[src/rtl/bcd_pkg.sv]
// Shared types and constants for the two-digit BCD counter and its display scanner.
package bcd_pkg;

  typedef logic [3:0] digit_t;

  typedef enum logic {
    ONES = 1'b0,
    TENS = 1'b1
  } scan_state_t;

  localparam digit_t     BCD_MAX  = 4'd9;
  localparam logic [1:0] SEL_ONES = 2'b01;
  localparam logic [1:0] SEL_TENS = 2'b10;

  // Out-of-range codes load as zero so the counter never leaves valid BCD.
  function automatic digit_t bcd_sanitize(input digit_t d);
    return (d > BCD_MAX) ? digit_t'(0) : d;
  endfunction

endpackage

[src/rtl/bcd_digit_cnt.sv]
// One BCD decade: loadable up/down counter with a combinational wrap (carry/borrow) output.
module bcd_digit_cnt
  import bcd_pkg::*;
(
  input  logic   clk,
  input  logic   rst_n,
  input  logic   step,
  input  logic   up,
  input  logic   load,
  input  digit_t load_digit,
  output digit_t digit,
  output logic   wrap
);

  digit_t digit_q;
  digit_t digit_d;

  // wrap is only meaningful while stepping; it feeds the next decade's step.
  always_comb begin
    wrap = 1'b0;
    if (step) begin
      wrap = up ? (digit_q == BCD_MAX) : (digit_q == digit_t'(0));
    end
  end

  always_comb begin
    digit_d = digit_q;
    if (load) begin
      digit_d = bcd_sanitize(load_digit);
    end else if (step) begin
      if (up) begin
        digit_d = wrap ? digit_t'(0) : digit_q + digit_t'(1);
      end else begin
        digit_d = wrap ? BCD_MAX : digit_q - digit_t'(1);
      end
    end
  end

  always_ff @(posedge clk or negedge rst_n) begin
    if (!rst_n) begin
      digit_q <= '0;
    end else begin
      digit_q <= digit_d;
    end
  end

  assign digit = digit_q;

endmodule

[src/rtl/bcd_scan_counter.sv]
// Two-digit BCD up/down counter with prescaler, terminal-count pulse and a
// time-multiplexed digit output for a shared seven-segment decoder.
module bcd_scan_counter
  import bcd_pkg::*;
#(
  parameter int PRESCALE = 4,
  parameter int SCAN_DIV = 2
) (
  input  logic       clk,
  input  logic       rst_n,
  input  logic       en,
  input  logic       up,
  input  logic       load,
  input  logic [7:0] load_val,
  output logic [7:0] count,
  output logic [3:0] digit,
  output logic [1:0] sel,
  output logic       tc
);

  localparam int PS_W = (PRESCALE > 1) ? $clog2(PRESCALE) : 1;
  localparam int SD_W = (SCAN_DIV > 1) ? $clog2(SCAN_DIV) : 1;
  localparam logic [PS_W-1:0] PS_LAST = PS_W'(PRESCALE - 1);
  localparam logic [SD_W-1:0] SD_LAST = SD_W'(SCAN_DIV - 1);

  logic [PS_W-1:0] presc_q;
  logic [PS_W-1:0] presc_d;
  logic            step;
  logic            cnt_step;

  digit_t ones_digit;
  digit_t tens_digit;
  logic   ones_wrap;
  logic   tens_wrap;

  logic tc_q;
  logic tc_d;

  scan_state_t     state_q;
  scan_state_t     state_d;
  logic [SD_W-1:0] scan_cnt_q;
  logic [SD_W-1:0] scan_cnt_d;

  // A load wins over a coincident step and restarts the prescale interval.
  always_comb begin
    step     = en && (presc_q == PS_LAST);
    cnt_step = step && !load;
    presc_d  = presc_q;
    if (load) begin
      presc_d = '0;
    end else if (en) begin
      presc_d = step ? '0 : presc_q + PS_W'(1);
    end
  end

  bcd_digit_cnt u_ones (
    .clk        (clk),
    .rst_n      (rst_n),
    .step       (cnt_step),
    .up         (up),
    .load       (load),
    .load_digit (load_val[3:0]),
    .digit      (ones_digit),
    .wrap       (ones_wrap)
  );

  bcd_digit_cnt u_tens (
    .clk        (clk),
    .rst_n      (rst_n),
    .step       (ones_wrap),
    .up         (up),
    .load       (load),
    .load_digit (load_val[7:4]),
    .digit      (tens_digit),
    .wrap       (tens_wrap)
  );

  // Tens only wraps when the ones wrapped too, i.e. 99->00 or 00->99.
  always_comb begin
    tc_d = tens_wrap;
  end

  always_comb begin
    scan_cnt_d = scan_cnt_q + SD_W'(1);
    state_d    = state_q;
    if (scan_cnt_q == SD_LAST) begin
      scan_cnt_d = '0;
      state_d    = (state_q == ONES) ? TENS : ONES;
    end
  end

  always_ff @(posedge clk or negedge rst_n) begin
    if (!rst_n) begin
      presc_q    <= '0;
      tc_q       <= 1'b0;
      state_q    <= ONES;
      scan_cnt_q <= '0;
    end else begin
      presc_q    <= presc_d;
      tc_q       <= tc_d;
      state_q    <= state_d;
      scan_cnt_q <= scan_cnt_d;
    end
  end

  assign count = {tens_digit, ones_digit};
  assign sel   = (state_q == ONES) ? SEL_ONES : SEL_TENS;
  assign digit = (state_q == ONES) ? ones_digit : tens_digit;
  assign tc    = tc_q;

endmodule

[config.mk]
export PLATFORM = ihp-sg13g2
export DESIGN_NAME = bcd_scan_counter
export DESIGN_NICKNAME = d
export VERILOG_FILES = /design/src/rtl/bcd_pkg.sv /design/src/rtl/bcd_digit_cnt.sv /design/src/rtl/bcd_scan_counter.sv
export SDC_FILE = /design/constraint.sdc
export NUM_CORES = 1
export LEC_CHECK = 0
export BUFFER_PORTS_ARGS = -buffer_cell sg13g2_buf_4
export CAP_MARGIN = 20
export CELL_PAD_IN_SITES_DETAIL_PLACEMENT = 1
export CELL_PAD_IN_SITES_GLOBAL_PLACEMENT = 1
export CORE_UTILIZATION = 39
export CTS_CLUSTER_DIAMETER = 100
export DETAILED_ROUTE_END_ITERATION = 8
export GPL_TIMING_DRIVEN = 1
export PLACE_DENSITY_LB_ADDON = 0.1
export SYNTH_ARGS = -nofsm -noshare
export SYNTH_HDL_FRONTEND = slang
export SYNTH_HIERARCHICAL = 1
export SYNTH_SLANG_ARGS = --single-unit
[constraint.sdc]
create_clock -name clk -period 1.5 [get_ports clk]
set_clock_uncertainty 0.05 [all_clocks]
set_input_delay 0 -clock clk [delete_from_list [all_inputs] [get_ports clk]]
set_output_delay 0 -clock clk [all_outputs]
set_load 0.02 [all_outputs]
### Yosys cells after proc, flatten, opt, wreduce, memory -nomap -nowiden

Index checks and enable logic that the tools add are counted.

| storage, ports and cells | value |
|---|---|
| register bits | 13 |
| input port bits | 13 |
| output and inout port bits | 15 |

| operators by class | value |
|---|---|
| add/sub/neg operators | 6 |
| order comparisons | 2 |
| equal/unequal tests | 3 |
| muxes and demuxes | 23 |
| reductions and logical operators | 8 |

Operators with widths:

| cell | number |
|---|---|
| $mux 4 | 13 |
| $add 4x1->4 const B | 2 |
| $eq 4x4->1 const B | 2 |
| $gt 4x4->1 const B | 2 |
| $logic_not 4->1 | 2 |
| $mux 2 | 4 |
| $sub 4x1->4 const B | 2 |
| $mux 1 | 6 |
| $reduce_bool 2->1 | 3 |
| $add 2x1->2 const B | 1 |
| $eq 2x2->1 const B | 1 |
| $logic_and 1x1->1 | 2 |
| $add 1x1->1 const B | 1 |
| $logic_not 1->1 | 1 |

### Longest topological paths before layout

Gate-level depths: netlist of run 1.

| logic depth | value |
|---|---|
| depth after elaboration | 9 |
| depth in mapped cells | 8 |
| mapped depth without buffers | 8 |

### By module

The synthesis of run 1 kept the hierarchy.

Modules (own cells, without submodules):

| module | times used | cells an instance | area an instance (um^2) | sequential area each (um^2) |
|---|---|---|---|---|
| bcd_digit_cnt | 2 | 57 | 785.5 | 196.0 |
| bcd_scan_counter | 1 | 21 | 453.6 | 244.9 |

### Least setup slack after synthesis of run 1

Ideal clock, no wire load.

| timing path | value |
|---|---|
| path kind | reg-to-reg |
| start | register presc_q[1] |
| end | register u_tens.digit_q[3], in the netlist u_tens/digit[3] |
| arrival | 1234 ps |
| data required time | 1323 ps |
| path slack | 89 ps |
| stages on the path, launching flop included | 9 |
| buffers on the path | 0 |
| clock period less this slack | 1411 ps |
| cells stage by stage | dfrbpq_1 -> nor2b_2 -> nor2b_1 -> inv_1 -> nor4_1 -> nand2b_1 -> a21oi_1 -> o21ai_1 -> o21ai_1 |

| between the ends | value |
|---|---|
| longest elaborated chain between the ends | 9 |
| elaborated cells between the ends (all ways) | 11 |
| those cells by class | eq/ne (1); mux (7); reduce/logical (3) |

RTL lines:

| item | line | source |
|---|---|---|
| start: declaration | bcd_scan_counter.sv:26 | `logic [PS_W-1:0] presc_q;` |
| start signal: assignment | bcd_scan_counter.sv:99 | `presc_q <= presc_d;` |
| $eq 2x2->1 * | bcd_scan_counter.sv:46 | `step = en && (presc_q == PS_LAST);` |
| $logic_and 1x1->1 * | bcd_scan_counter.sv:46 |  |
| $logic_and 1x1->1 * | bcd_scan_counter.sv:47 | `cnt_step = step && !load;` |
| via cnt_step | bcd_scan_counter.sv:29 | `logic cnt_step;` |
| $mux 1 * | bcd_digit_cnt.sv:21 | `if (step) begin` |
| via ones_wrap | bcd_scan_counter.sv:33 | `logic ones_wrap;` |
| $mux 1 | bcd_digit_cnt.sv:21 |  |
| $mux 4 (on tied branches) | bcd_digit_cnt.sv:34, bcd_digit_cnt.sv:32 |  |
| $mux 4 | bcd_digit_cnt.sv:31 | `if (up) begin` |
| $mux 4 | bcd_digit_cnt.sv:30 | `end else if (step) begin` |
| $mux 4 | bcd_digit_cnt.sv:28 | `if (load) begin` |
| end signal: assignment | bcd_digit_cnt.sv:43 | `digit_q <= digit_d;` |
| end: declaration | bcd_digit_cnt.sv:15 | `digit_t digit_q;` |

Mark *: on every way through the listed nets, which the timed path passes. The rest lies on a longest branch. The select of a mux whose other input is x is not followed.
A chain may end at the register's enable or synchronous reset.

### Worst setup path after layout of run 1

| timing path | value |
|---|---|
| start | register u_ones.digit_q[0], in the netlist u_ones/digit[0] |
| end | register u_ones.digit_q[1], in the netlist u_ones/digit[1] |

| between the ends | value |
|---|---|
| longest elaborated chain between the ends | 7 |
| elaborated cells between the ends (all ways) | 11 |
| those cells by class | add/sub (2); eq/ne (1); mux (7); reduce/logical (1) |

RTL lines:

| item | line | source |
|---|---|---|
| start: declaration | bcd_digit_cnt.sv:15 |  |
| start signal: assignment | bcd_digit_cnt.sv:43 |  |
| $eq 4x4->1 or $logic_not 4->1 (tied branches) | bcd_digit_cnt.sv:22 | `wrap = up ? (digit_q == BCD_MAX) : (digit_q == digit_t'(0));` |
| $mux 1 | bcd_digit_cnt.sv:22 |  |
| $mux 1 | bcd_digit_cnt.sv:21 |  |
| $mux 4 (on tied branches) | bcd_digit_cnt.sv:34, bcd_digit_cnt.sv:32 |  |
| $mux 4 * | bcd_digit_cnt.sv:31 |  |
| $mux 4 * | bcd_digit_cnt.sv:30 |  |
| $mux 4 * | bcd_digit_cnt.sv:28 |  |

Mark *: on every way between the ends. The rest lies on a longest branch, timed or not. The select of a mux whose other input is x is not followed.

==> reports/metrics.cfg, run 1 <==
[synth]
yosys.area.top_type = dfrbpq_1
synth_common_cells = 14 x o21ai_1, 13 x dfrbpq_1, 12 x a21oi_1, 10 x nor3_1, 9 x mux2_1
ys_top_cells_by_area = dfrbpq_1 31%, mux2_1 8.1%, o21ai_1 6.3%
syn_area_per_cell_sq_um = 15.0
syn_inst = 135
yosysUniqueCellTypes = 26
seq_area_frac_synth_pct = 31.5
netlist_area_sq_um = 2020
synth.most_common_cell = o21ai_1
synth.top_cell.area_share_pct = 31.5
synthFlopType = dfrbpq_1
ys_ff_latch = 13
yosysWarnings = 5
synth_nets = 148

[critical_path]
slowest_stage = dlygate4sd3_1
path_class = flop to flop
required_ps = 1510
cpPeakStageDelay_ps = 390
worstSetupEndpointType = flop
cp_cell_sequence = buf_1 > nor2b_2 > a21oi_1 > o21ai_1 > a22oi_1 > dlygate4sd3_1
cp_max_fo = 7
start_kind = flop
cp.arrival_ps = 1410

[die]
die_area_sq_um = 11500
rows = 18
ios = 28
initial_core_util_pct = 41.6
die_w_um = 107
core_area_sq_um = 4870
num_tap_cells = 0
die_y_um = 107

[min_path]
hold_class = input pin to flop

[sta]
post-route-min-period_ps = 1400
relSlewSlack_pct = 92.6
final-setup-viol-count = 0
worst_slew_pin_slew_ps = 184
hold_viol_final = 0
rsz0062_at_grt = no
max_freq_mhz = 717
drv_fanout = 0
period_share_pct = 93.0
fin_ws_ps = 105
fin_tns_setup_ps = 0
drv_slew = 0
holdWs_ps = 2.26

[routing]
drt_drc_violations_left = 0
num_vias = 1129
drt_first_pass_iters = 4
antenna_left = 0
avgRoutedWirePerCell_um = 23.5
drt-total-wl_mm = 4.40
first_iter_violations = 46
drt-vias-per-instance = 6.04

[power_and_ir_drop]
ir_worst_vdd_uv = 5490
p_leak_uw = 0.141
power_density_nw_per_um2 = 348

[clock_network]
h-tree-depth = 1
cts_tree = built
cts_root_buffer = buf_4
cts_sinks = 13
numCtsBuffers = 3
path_clk_slew_ps = 50
clk_path_buf_depth = 2
clock_latency_ps = 180

[run_status]
outcome = complete, no violations

[grt]
grt-busiest-layer = Metal2
grt_use_total_pct = 5.67
grt_pass1_wl_mm = 7.37
antenna_found_initial = 0
grt_use_metal4_pct = 0
metal3_usage_pct = 9.45
gr-total-overflow = 0
grt_max_degree = 9
use_metal2_pct = 13.7
grt_pass1_vias = 1220

[run]
max-cap-violations = 0

[placement]
io_buffer_count = 27
pre_cts_ws_ps = 172
place_congestion = 0.517
place_hpwl_mm = 3.57

[cells_and_area]
area_growth_syn_to_layout_pct = 26.6
layout-drive-gt1-share_pct = 23.0
finalNetCount = 201
n_antenna_cell = 0

==> state kept, by name, indices dropped and copies added, names as in the netlist <==
register and count:
scan_cnt_q 1, u_tens/digit 4, u_ones/digit 4, tc 1, presc_q 2, state_q 1
==> per-stage QoR <==
| step | cell area, sq um | cells | utilization (%) | total power (uW) |
|---|---|---|---|---|
| global placement | 2340 | 172 | 48.0 | 719 |
| detailed placement | 2340 | 172 | 48.0 | 725 |
| global route | 2560 | 187 | 52.7 | 930 |
| floorplan | 2020 | 135 | - | 664 |
| CTS | 2560 | 187 | 52.7 | 896 |
| finish | 2560 | 187 | 52.7 | 892 |
==> layout by cell type (no fill, tap or decap), drive strengths merged <==
| cell | instances |
|---|---|
| or2 | 2 |
| dlygate4sd3 | 10 |
| dlygate4sd2 | 1 |
| dfrbpq | 13 |
| xor2 | 1 |
| o21ai | 14 |
| nor3 | 12 |
| xnor2 | 5 |
| nand2 | 7 |
| a221oi | 4 |
| buf | 50 |
| nand3 | 4 |
| nor2 | 6 |
| nand2b | 4 |
| inv | 9 |
| a21oi | 12 |
| nor2b | 8 |
| nor4 | 2 |
| mux2 | 9 |
| and2 | 6 |
| a22oi | 8 |
==> worst max-delay path, delay by kind of cell (launching register included) <==
| family | cells | cell delay [ps] |
|---|---|---|
| flip-flops | 1 | 230 |
| AO/OA/AOI/OAI | 3 | 270 |
| buffers and inverters | 2 | 570 |
| AND/OR/NAND/NOR | 1 | 160 |
==> path summary, 6_finish.rpt <==
kind / from / end / slack [ps] / cells past startpoint
worst min-delay path: up / u_ones/digit[3] / 2 / 3
worst max-delay path: u_ones/digit[0] / u_ones/digit[1] / 100 / 6
worst max register to register: u_ones/digit[0] / u_ones/digit[1] / 100 / 6
max in group asynchronous: rst_n / u_tens/digit[2] / 670 / 4
min in group asynchronous: rst_n / presc_q[1] / 340 / 2
worst min register to register: scan_cnt_q / state_q / 230 / 1
==> power by group <==
part,switching (uW),internal [uW]
combinational,109,120
sequential,20.3,489
clock,76.7,75.9
==> kinds of logic (layout without fill, tap and decap cells) <==
group	count (synthesis)	after routing	share of synthesized area (%)
buf+inv	18	70	13.7
flops	13	13	31.5
simple gates	51	51	23.7
mux	9	9	8.07
compound gates	38	38	18.8
xor+xnor	6	6	4.30
==> repair_timing <==
action	in CTS	in global routing
hold buffers	11	0
setup buffers	0	0
gates resized for setup	0	2
setup endpoints to repair	0	2
endpoints found under the hold margin	11	0
==> cell type report <==
cell class	instances	area (sq um)
Fill cell	355	2300
Timing Repair Buffer	58	724
Multi-Input combinational cell	104	1110
Sequential cell	13	637
Inverter	8	43.5
Clock buffer	3	43.5
Clock inverter	1	5.44
==> metal layers <==
| layer | wire length, um | vias to the layer above |
|---|---|---|
| Metal1 | - | 590 |
| Metal2 | 2270 | 537 |
| Metal3 | 2130 | 2 |
| Metal4 | 4 | 0 |
| Metal5 | 0 | - |
(Power assumes the default switching activity.)
==> run 2: changes to the inputs <==
--- a/config.mk
+++ b/config.mk
@@ -5,7 +5,7 @@
 export SDC_FILE = /design/constraint.sdc
 export NUM_CORES = 1
 export LEC_CHECK = 0
-export BUFFER_PORTS_ARGS = -buffer_cell sg13g2_buf_4
+export BUFFER_PORTS_ARGS = -buffer_cell sg13g2_buf_2
 export CAP_MARGIN = 20
 export CELL_PAD_IN_SITES_DETAIL_PLACEMENT = 1
 export CELL_PAD_IN_SITES_GLOBAL_PLACEMENT = 1
==> reports/metrics.cfg, run 2 (synthesis results as in run 1) <==
[die]
core_area_sq_um = 4870  ; unchanged
initial_core_util_pct = 41.6  ; unchanged
die_y_um = 107  ; unchanged
ios = 28  ; unchanged
die_area_sq_um = 11500  ; unchanged
rows = 18  ; unchanged
die_w_um = 107  ; unchanged
num_tap_cells = 0  ; unchanged

[sta]
rsz0062_at_grt = no  ; unchanged
fin_tns_setup_ps = 0  ; unchanged
drv_fanout = 0  ; unchanged
holdWs_ps = -0.969  ; was 2.26 ps
period_share_pct = 94.6  ; was 93.0%
post-route-min-period_ps = 1420  ; was 1400 ps
final-setup-viol-count = 0  ; unchanged
hold_viol_final = 1  ; was 0
relSlewSlack_pct = 91.0  ; was 92.6%
worst_slew_pin_slew_ps = 225  ; was 184 ps
max_freq_mhz = 704  ; was 717 MHz
fin_ws_ps = 80.5  ; was 105 ps
drv_slew = 0  ; unchanged

[grt]
grt_use_total_pct = 6.01  ; was 5.67%
grt_pass1_vias = 1205  ; was 1,220
grt_pass1_wl_mm = 7.60  ; was 7.37 mm
antenna_found_initial = 0  ; unchanged
gr-total-overflow = 0  ; unchanged
grt_max_degree = 9  ; unchanged

[routing]
metal4WireLength_um = 76  ; was 4 um
drt-metal2-wl_mm = 2.50  ; was 2.27 mm
drt_drc_violations_left = 0  ; unchanged
antenna_left = 0  ; unchanged
num_vias = 1112  ; was 1,129
drt-vias-per-instance = 6.11  ; was 6.04
first_iter_violations = 61  ; was 46
avgRoutedWirePerCell_um = 26.2  ; was 23.5 um
drt-total-wl_mm = 4.77  ; was 4.40 mm
metal3WireLength_mm = 2.19  ; was 2.13 mm
drt_first_pass_iters = 4  ; unchanged

[clock_network]
h-tree-depth = 1  ; unchanged
clk_path_buf_depth = 2  ; unchanged
cts_root_buffer = buf_4  ; unchanged
cts_sinks = 13  ; unchanged
clock_latency_ps = 180  ; about the same
numCtsBuffers = 3  ; unchanged
path_clk_slew_ps = 50  ; about the same
cts_tree = built  ; unchanged

[cells_and_area]
area_growth_syn_to_layout_pct = 16.6  ; was 26.6%
layout-drive-gt1-share_pct = 22.5  ; was 23.0%
n_antenna_cell = 0  ; unchanged
final_common_cell = buf_2  ; was buf_4
seq_area_sq_um = 637  ; unchanged
multi_input_area_sq_um = 1120  ; was 1110 sq um
finalNetCount = 196  ; was 201
fillers = 365  ; was 355
fin_area_sq_um = 2360  ; was 2560 sq um
layout_common_cells = 29 x buf_2, 16 x buf_1, 14 x o21ai_1, 13 x dfrbpq_1, 12 x a21oi_1  ; was 30 x buf_4, 15 x buf_1, 14 x o21ai_1, 13 x dfrbpq_1, 12 x a21oi_1

[run_status]
outcome = finished, violations left  ; was complete, no violations
violations = hold timing

[placement]
place_hpwl_mm = 3.68  ; was 3.57 mm
pre_cts_ws_ps = 165  ; was 172 ps
io_buffer_count = 27  ; unchanged
place_area_sq_um = 2170  ; was 2340 sq um
place_congestion = 0.529  ; was 0.517

[critical_path]
path_class = input pin to flop  ; was flop to flop
cp.arrival_ps = 1430  ; was 1410 ps
ff2ff_path_depth = 6  ; unchanged
required_ps = 1520  ; was 1510 ps
worstSetupEndpointType = flop  ; unchanged
start_kind = input pin  ; was flop
cp_max_fo = 3  ; was 7

[min_path]
hold_depth = 3  ; unchanged
hold_class = input pin to flop  ; unchanged

[power_and_ir_drop]
p_leak_uw = 0.151  ; was 0.141 uW
power_density_nw_per_um2 = 368  ; was 348 nW/um^2
ir_worst_vdd_uv = 3300  ; was 5490 uV

[run]
max-cap-violations = 0  ; unchanged

run 2: path summary, 6_finish.rpt:
kind	start	endpoint	slack (ps)
max	load_val[1]	u_ones/digit[0]	80
min	load_val[5]	u_tens/digit[1]	-1
max reg2reg	presc_q[1]	u_ones/digit[0]	210
min reg2reg	scan_cnt_q	scan_cnt_q	240
max in group asynchronous	rst_n	presc_q[0]	1090
min in group asynchronous	rst_n	u_ones/digit[0]	10
run 2: power breakdown:
part	total (uW)	internal, uW	switching (uW)
registers	513	489	24.5
clock network	154	75.9	77.7
logic	202	95.9	106
run 2: repair_timing:
item,CTS,global route
setup buffers,0,0
hold buffers,8,0
hold endpoints to repair,5,0
endpoints found under the setup margin,0,3
gates resized for setup,0,1
run 2: routing by layer:
layer | up-vias | GRT usage (%) | part of all wire (%)
Metal5 | - | 0 | 0
Metal4 | 0 | 0.0857 | 1.6
Metal3 | 20 | 10.0 | 46
Metal2 | 508 | 14.4 | 52
Metal1 | 584 | - | -
run 2: per-stage QoR:
| stage | hold slack (ps) | util [%] | std cells | total power, uW |
|---|---|---|---|---|
| after CTS | 1.80 | 48.3 | 182 | 873 |
| after detailed placement | 126 | 44.6 | 170 | 706 |
| final | -0.969 | 48.5 | 182 | 869 |
| after global routing | 2.29 | 48.5 | 182 | 908 |
| after floorplan | 5.85 | - | 135 | 664 |
| after global placement | 120 | 44.6 | 170 | 700 |
run 2: cell type report:
class	count	share of cell area (%)
sequential	13	27.0
clock buffer	3	1.84
clock inverter	1	0.231
timing repair buffer	53	21.6
multi-input combinational	104	47.5
inverter	8	1.84
run 2: critical path: stages:
cell and delay (ps):
dlygate4sd3_1 360, buf_2 90, o21ai_1 90, nand3_1 100, dlygate4sd3_1 400, o21ai_1 40, dlygate4sd3_1 370
==> run 3: changes to the inputs <==
--- a/config.mk
+++ b/config.mk
@@ -9,12 +9,11 @@
 export CAP_MARGIN = 20
 export CELL_PAD_IN_SITES_DETAIL_PLACEMENT = 1
 export CELL_PAD_IN_SITES_GLOBAL_PLACEMENT = 1
-export CORE_UTILIZATION = 39
+export CORE_UTILIZATION = 37
 export CTS_CLUSTER_DIAMETER = 100
 export DETAILED_ROUTE_END_ITERATION = 8
 export GPL_TIMING_DRIVEN = 1
 export PLACE_DENSITY_LB_ADDON = 0.1
 export SYNTH_ARGS = -nofsm -noshare
 export SYNTH_HDL_FRONTEND = slang
-export SYNTH_HIERARCHICAL = 1
 export SYNTH_SLANG_ARGS = --single-unit
==> constraint.sdc (replaced) <==
create_clock -name clk -period 1.2 [get_ports clk]
set_clock_uncertainty 0.05 [all_clocks]
set_input_delay 0 -clock clk [delete_from_list [all_inputs] [get_ports clk]]
set_output_delay 0 -clock clk [all_outputs]
set_load 0.02 [all_outputs]
==> reports/metrics.cfg, run 3 <==
[placement]
place_hpwl_mm = 3.21  ; was 3.68 mm
place_area_sq_um = 1970  ; was 2170 sq um
place_congestion = 0.511  ; was 0.529
io_buffer_count = 27  ; unchanged

[sta]
hold_viol_final = 0  ; was 1
max_freq_mhz = 873
drv_slew = 0  ; unchanged
worst_slew_pin_slew_ps = 287  ; was 225 ps
period_share_pct = 95.4
drv_fanout = 0  ; unchanged
post-route-min-period_ps = 1140
relSlewSlack_pct = 88.6  ; was 91.0%
final-setup-viol-count = 0  ; unchanged
fin_tns_setup_ps = 0  ; unchanged

[power_and_ir_drop]
ir_worst_vdd_uv = 3510  ; was 3300 uV
p_seq_share_pct = 62.6  ; was 59.1%
switchingPower_uw = 244  ; was 208 uW
total_power_uw = 1030  ; was 869 uW
internal_power_uw = 788  ; was 661 uW
p_leak_uw = 0.130  ; was 0.151 uW
p_sw_share_pct = 23.6  ; was 23.9%
power_density_nw_per_um2 = 464  ; was 368 nW/um^2
clock_power_share_pct = 13.6  ; was 17.7%
power_frac_comb_pct = 23.8  ; was 23.2%

[die]
die_area_sq_um = 10800  ; was 11,500 sq um
core_area_sq_um = 4410  ; was 4870 sq um
ios = 28  ; unchanged
initial_core_util_pct = 39.9  ; was 41.6%
die_y_um = 104  ; was 107 um
die_w_um = 104  ; was 107 um
num_tap_cells = 0  ; unchanged
rows = 17  ; was 18

[clock_network]
cts_root_buffer = buf_2  ; was buf_4
numCtsBuffers = 3  ; unchanged
h-tree-depth = 1  ; unchanged
clock_latency_ps = 170  ; was 180 ps
clk_path_buf_depth = 2  ; unchanged
cts_tree = built  ; unchanged
cts_sinks = 13  ; unchanged
path_clk_slew_ps = 80  ; was 50 ps

[cells_and_area]
multi_input_area_sq_um = 969  ; was 1120 sq um
area_growth_syn_to_layout_pct = 26.2  ; was 16.6%
layout_common_cells = 30 x buf_2, 15 x buf_1, 13 x o21ai_1, 12 x a21oi_1, 11 x dlygate4sd3_1  ; was 29 x buf_2, 16 x buf_1, 14 x o21ai_1, 13 x dfrbpq_1, 12 x a21oi_1
n_antenna_cell = 0  ; unchanged
fin_area_sq_um = 2220  ; was 2360 sq um
layout-drive-gt1-share_pct = 23.2  ; was 22.5%
finalNetCount = 182  ; was 196
fillers = 337  ; was 365
final_common_cell = buf_2  ; unchanged
seq_area_sq_um = 642  ; was 637 sq um

[critical_path]
cp_max_fo = 3  ; unchanged
cp.arrival_ps = 1150  ; was 1430 ps
ff2ff_path_depth = 6  ; unchanged
worstSetupEndpointType = flop  ; unchanged
required_ps = 1200  ; was 1520 ps
start_kind = flop  ; was input pin
path_class = flop to flop  ; was input pin to flop

[routing]
drt-vias-per-instance = 5.90  ; was 6.11
metal3WireLength_mm = 1.99  ; was 2.19 mm
drt-total-wl_mm = 4.18  ; was 4.77 mm
avgRoutedWirePerCell_um = 24.9  ; was 26.2 um
antenna_left = 0  ; unchanged
drt-metal2-wl_mm = 2.17  ; was 2.50 mm
first_iter_violations = 35  ; was 61
metal4WireLength_um = 19  ; was 76 um
drt_first_pass_iters = 4  ; unchanged
drt_drc_violations_left = 0  ; unchanged
num_vias = 992  ; was 1,112

[synth]
syn_inst = 120  ; was 135
syn_area_per_cell_sq_um = 14.7  ; was 15.0 sq um
ys_top_cells_by_area = dfrbpq_1 36%, o21ai_1 6.7%, a21oi_1 6.2%  ; was dfrbpq_1 31%, mux2_1 8.1%, o21ai_1 6.3%
synth_nets = 133  ; was 148
yosysUniqueCellTypes = 29  ; was 26
synthFlopType = dfrbpq_1  ; unchanged
synth_common_cells = 13 x dfrbpq_1, 13 x o21ai_1, 12 x a21oi_1, 10 x nand3_1, 8 x nor2_1  ; was 14 x o21ai_1, 13 x dfrbpq_1, 12 x a21oi_1, 10 x nor3_1, 9 x mux2_1
seq_area_frac_synth_pct = 36.2  ; was 31.5%
netlist_area_sq_um = 1760  ; was 2020 sq um
yosysWarnings = 1  ; was 5
ys_ff_latch = 13  ; unchanged
yosys.area.top_type = dfrbpq_1  ; unchanged
synth.top_cell.area_share_pct = 36.2  ; was 31.5%

[grt]
grt_pass1_vias = 1114  ; was 1,205
grt_max_degree = 9  ; unchanged
grt_use_total_pct = 5.51  ; was 6.01%
antenna_found_initial = 0  ; unchanged
grt_pass1_wl_mm = 6.82  ; was 7.60 mm
gr-total-overflow = 0  ; unchanged

[run_status]
outcome = complete, no violations  ; was finished, violations left

[min_path]
hold_depth = 4  ; was 3
hold_class = input pin to flop  ; unchanged

[run]
max-cap-violations = 0  ; unchanged

## run 3: power by group through the flow
| stage | sequential (uW) | combinational, uW | clock (uW) |
|---|---|---|---|
| 2_1_floorplan | 657 | 139 | 0 |
| 3_3_place_gp | 653 | 216 | 0 |
| 3_5_place_dp | 655 | 221 | 0 |
| 4_1_cts | 643 | 245 | 141 |
| 5_1_grt | 649 | 273 | 163 |
| 6_report | 646 | 246 | 140 |
## run 3: cell families (layout without fill, tap and decap cells)
kind of cell           count (synthesis)  in the layout  share of synthesized area [%]
buffers and inverters                 14             62                           9.06
AO/OA/AOI/OAI                         31             31                           16.9
AND/OR/NAND/NOR                       48             48                           25.4
XOR/XNOR                              10             10                           8.24
flip-flops                            13             13                           36.2
multiplexers                           4              4                           4.22
## run 3: worst paths after layout
| kind | startpoint | to | slack, ps |
|---|---|---|---|
| max | presc_q[1] | u_tens.digit[3] | 60 |
| min | load_val[3] | u_ones.digit[0] | 20 |
| max reg2reg | presc_q[1] | u_tens.digit[3] | 60 |
| min reg2reg | scan_cnt_q | scan_cnt_q | 230 |
| max in group asynchronous | rst_n | u_ones.digit[2] | 420 |
| min in group asynchronous | rst_n | u_tens.digit[3] | 360 |
## run 3: area by class of cell
| cell class | count | share of cell area, % |
|---|---|---|
| clock buffers | 3 | 1.22 |
| repair buffers | 55 | 25.3 |
| flip-flops and latches | 13 | 28.9 |
| multi-input cells | 93 | 43.6 |
| clock inverters | 1 | 0.245 |
| inverters | 3 | 0.735 |
## run 3: timing repair
action / 4_1_cts / 5_1_grt
gates resized for setup: 0 / 7
hold buffers: 11 / 0
setup buffers: 0 / 3
setup endpoints to repair: 0 / 6
hold endpoints to repair: 11 / 0
## run 3: worst max-delay path, stage by stage, from the launching register on
cell      delay [ps]
dfrbpq_1         220
nand3_1          180
nor4_2           190
buf_2            130
a21oi_1           60
a21o_1           120
o21ai_1           80
## run 3: layer usage
metal,GRT usage [%],vias up,part of all wire (%)
Metal1,-,521,-
Metal2,12.9,463,52
Metal3,9.49,8,48
Metal4,0,0,0.45
Metal5,0,-,0
## run 3: per-stage QoR
step / instances / setup slack [ps] / util (%) / hold WS, ps
finish: 168 / 55.0 / 50.4 / 18.4
CTS: 165 / 18.3 / 49.4 / 11.9
global route: 168 / -30.8 / 50.4 / 25.7
global placement: 150 / 130 / 44.5 / 130
detailed placement: 150 / 86.8 / 44.5 / 125
floorplan: 120 / 142 / - / 47.0
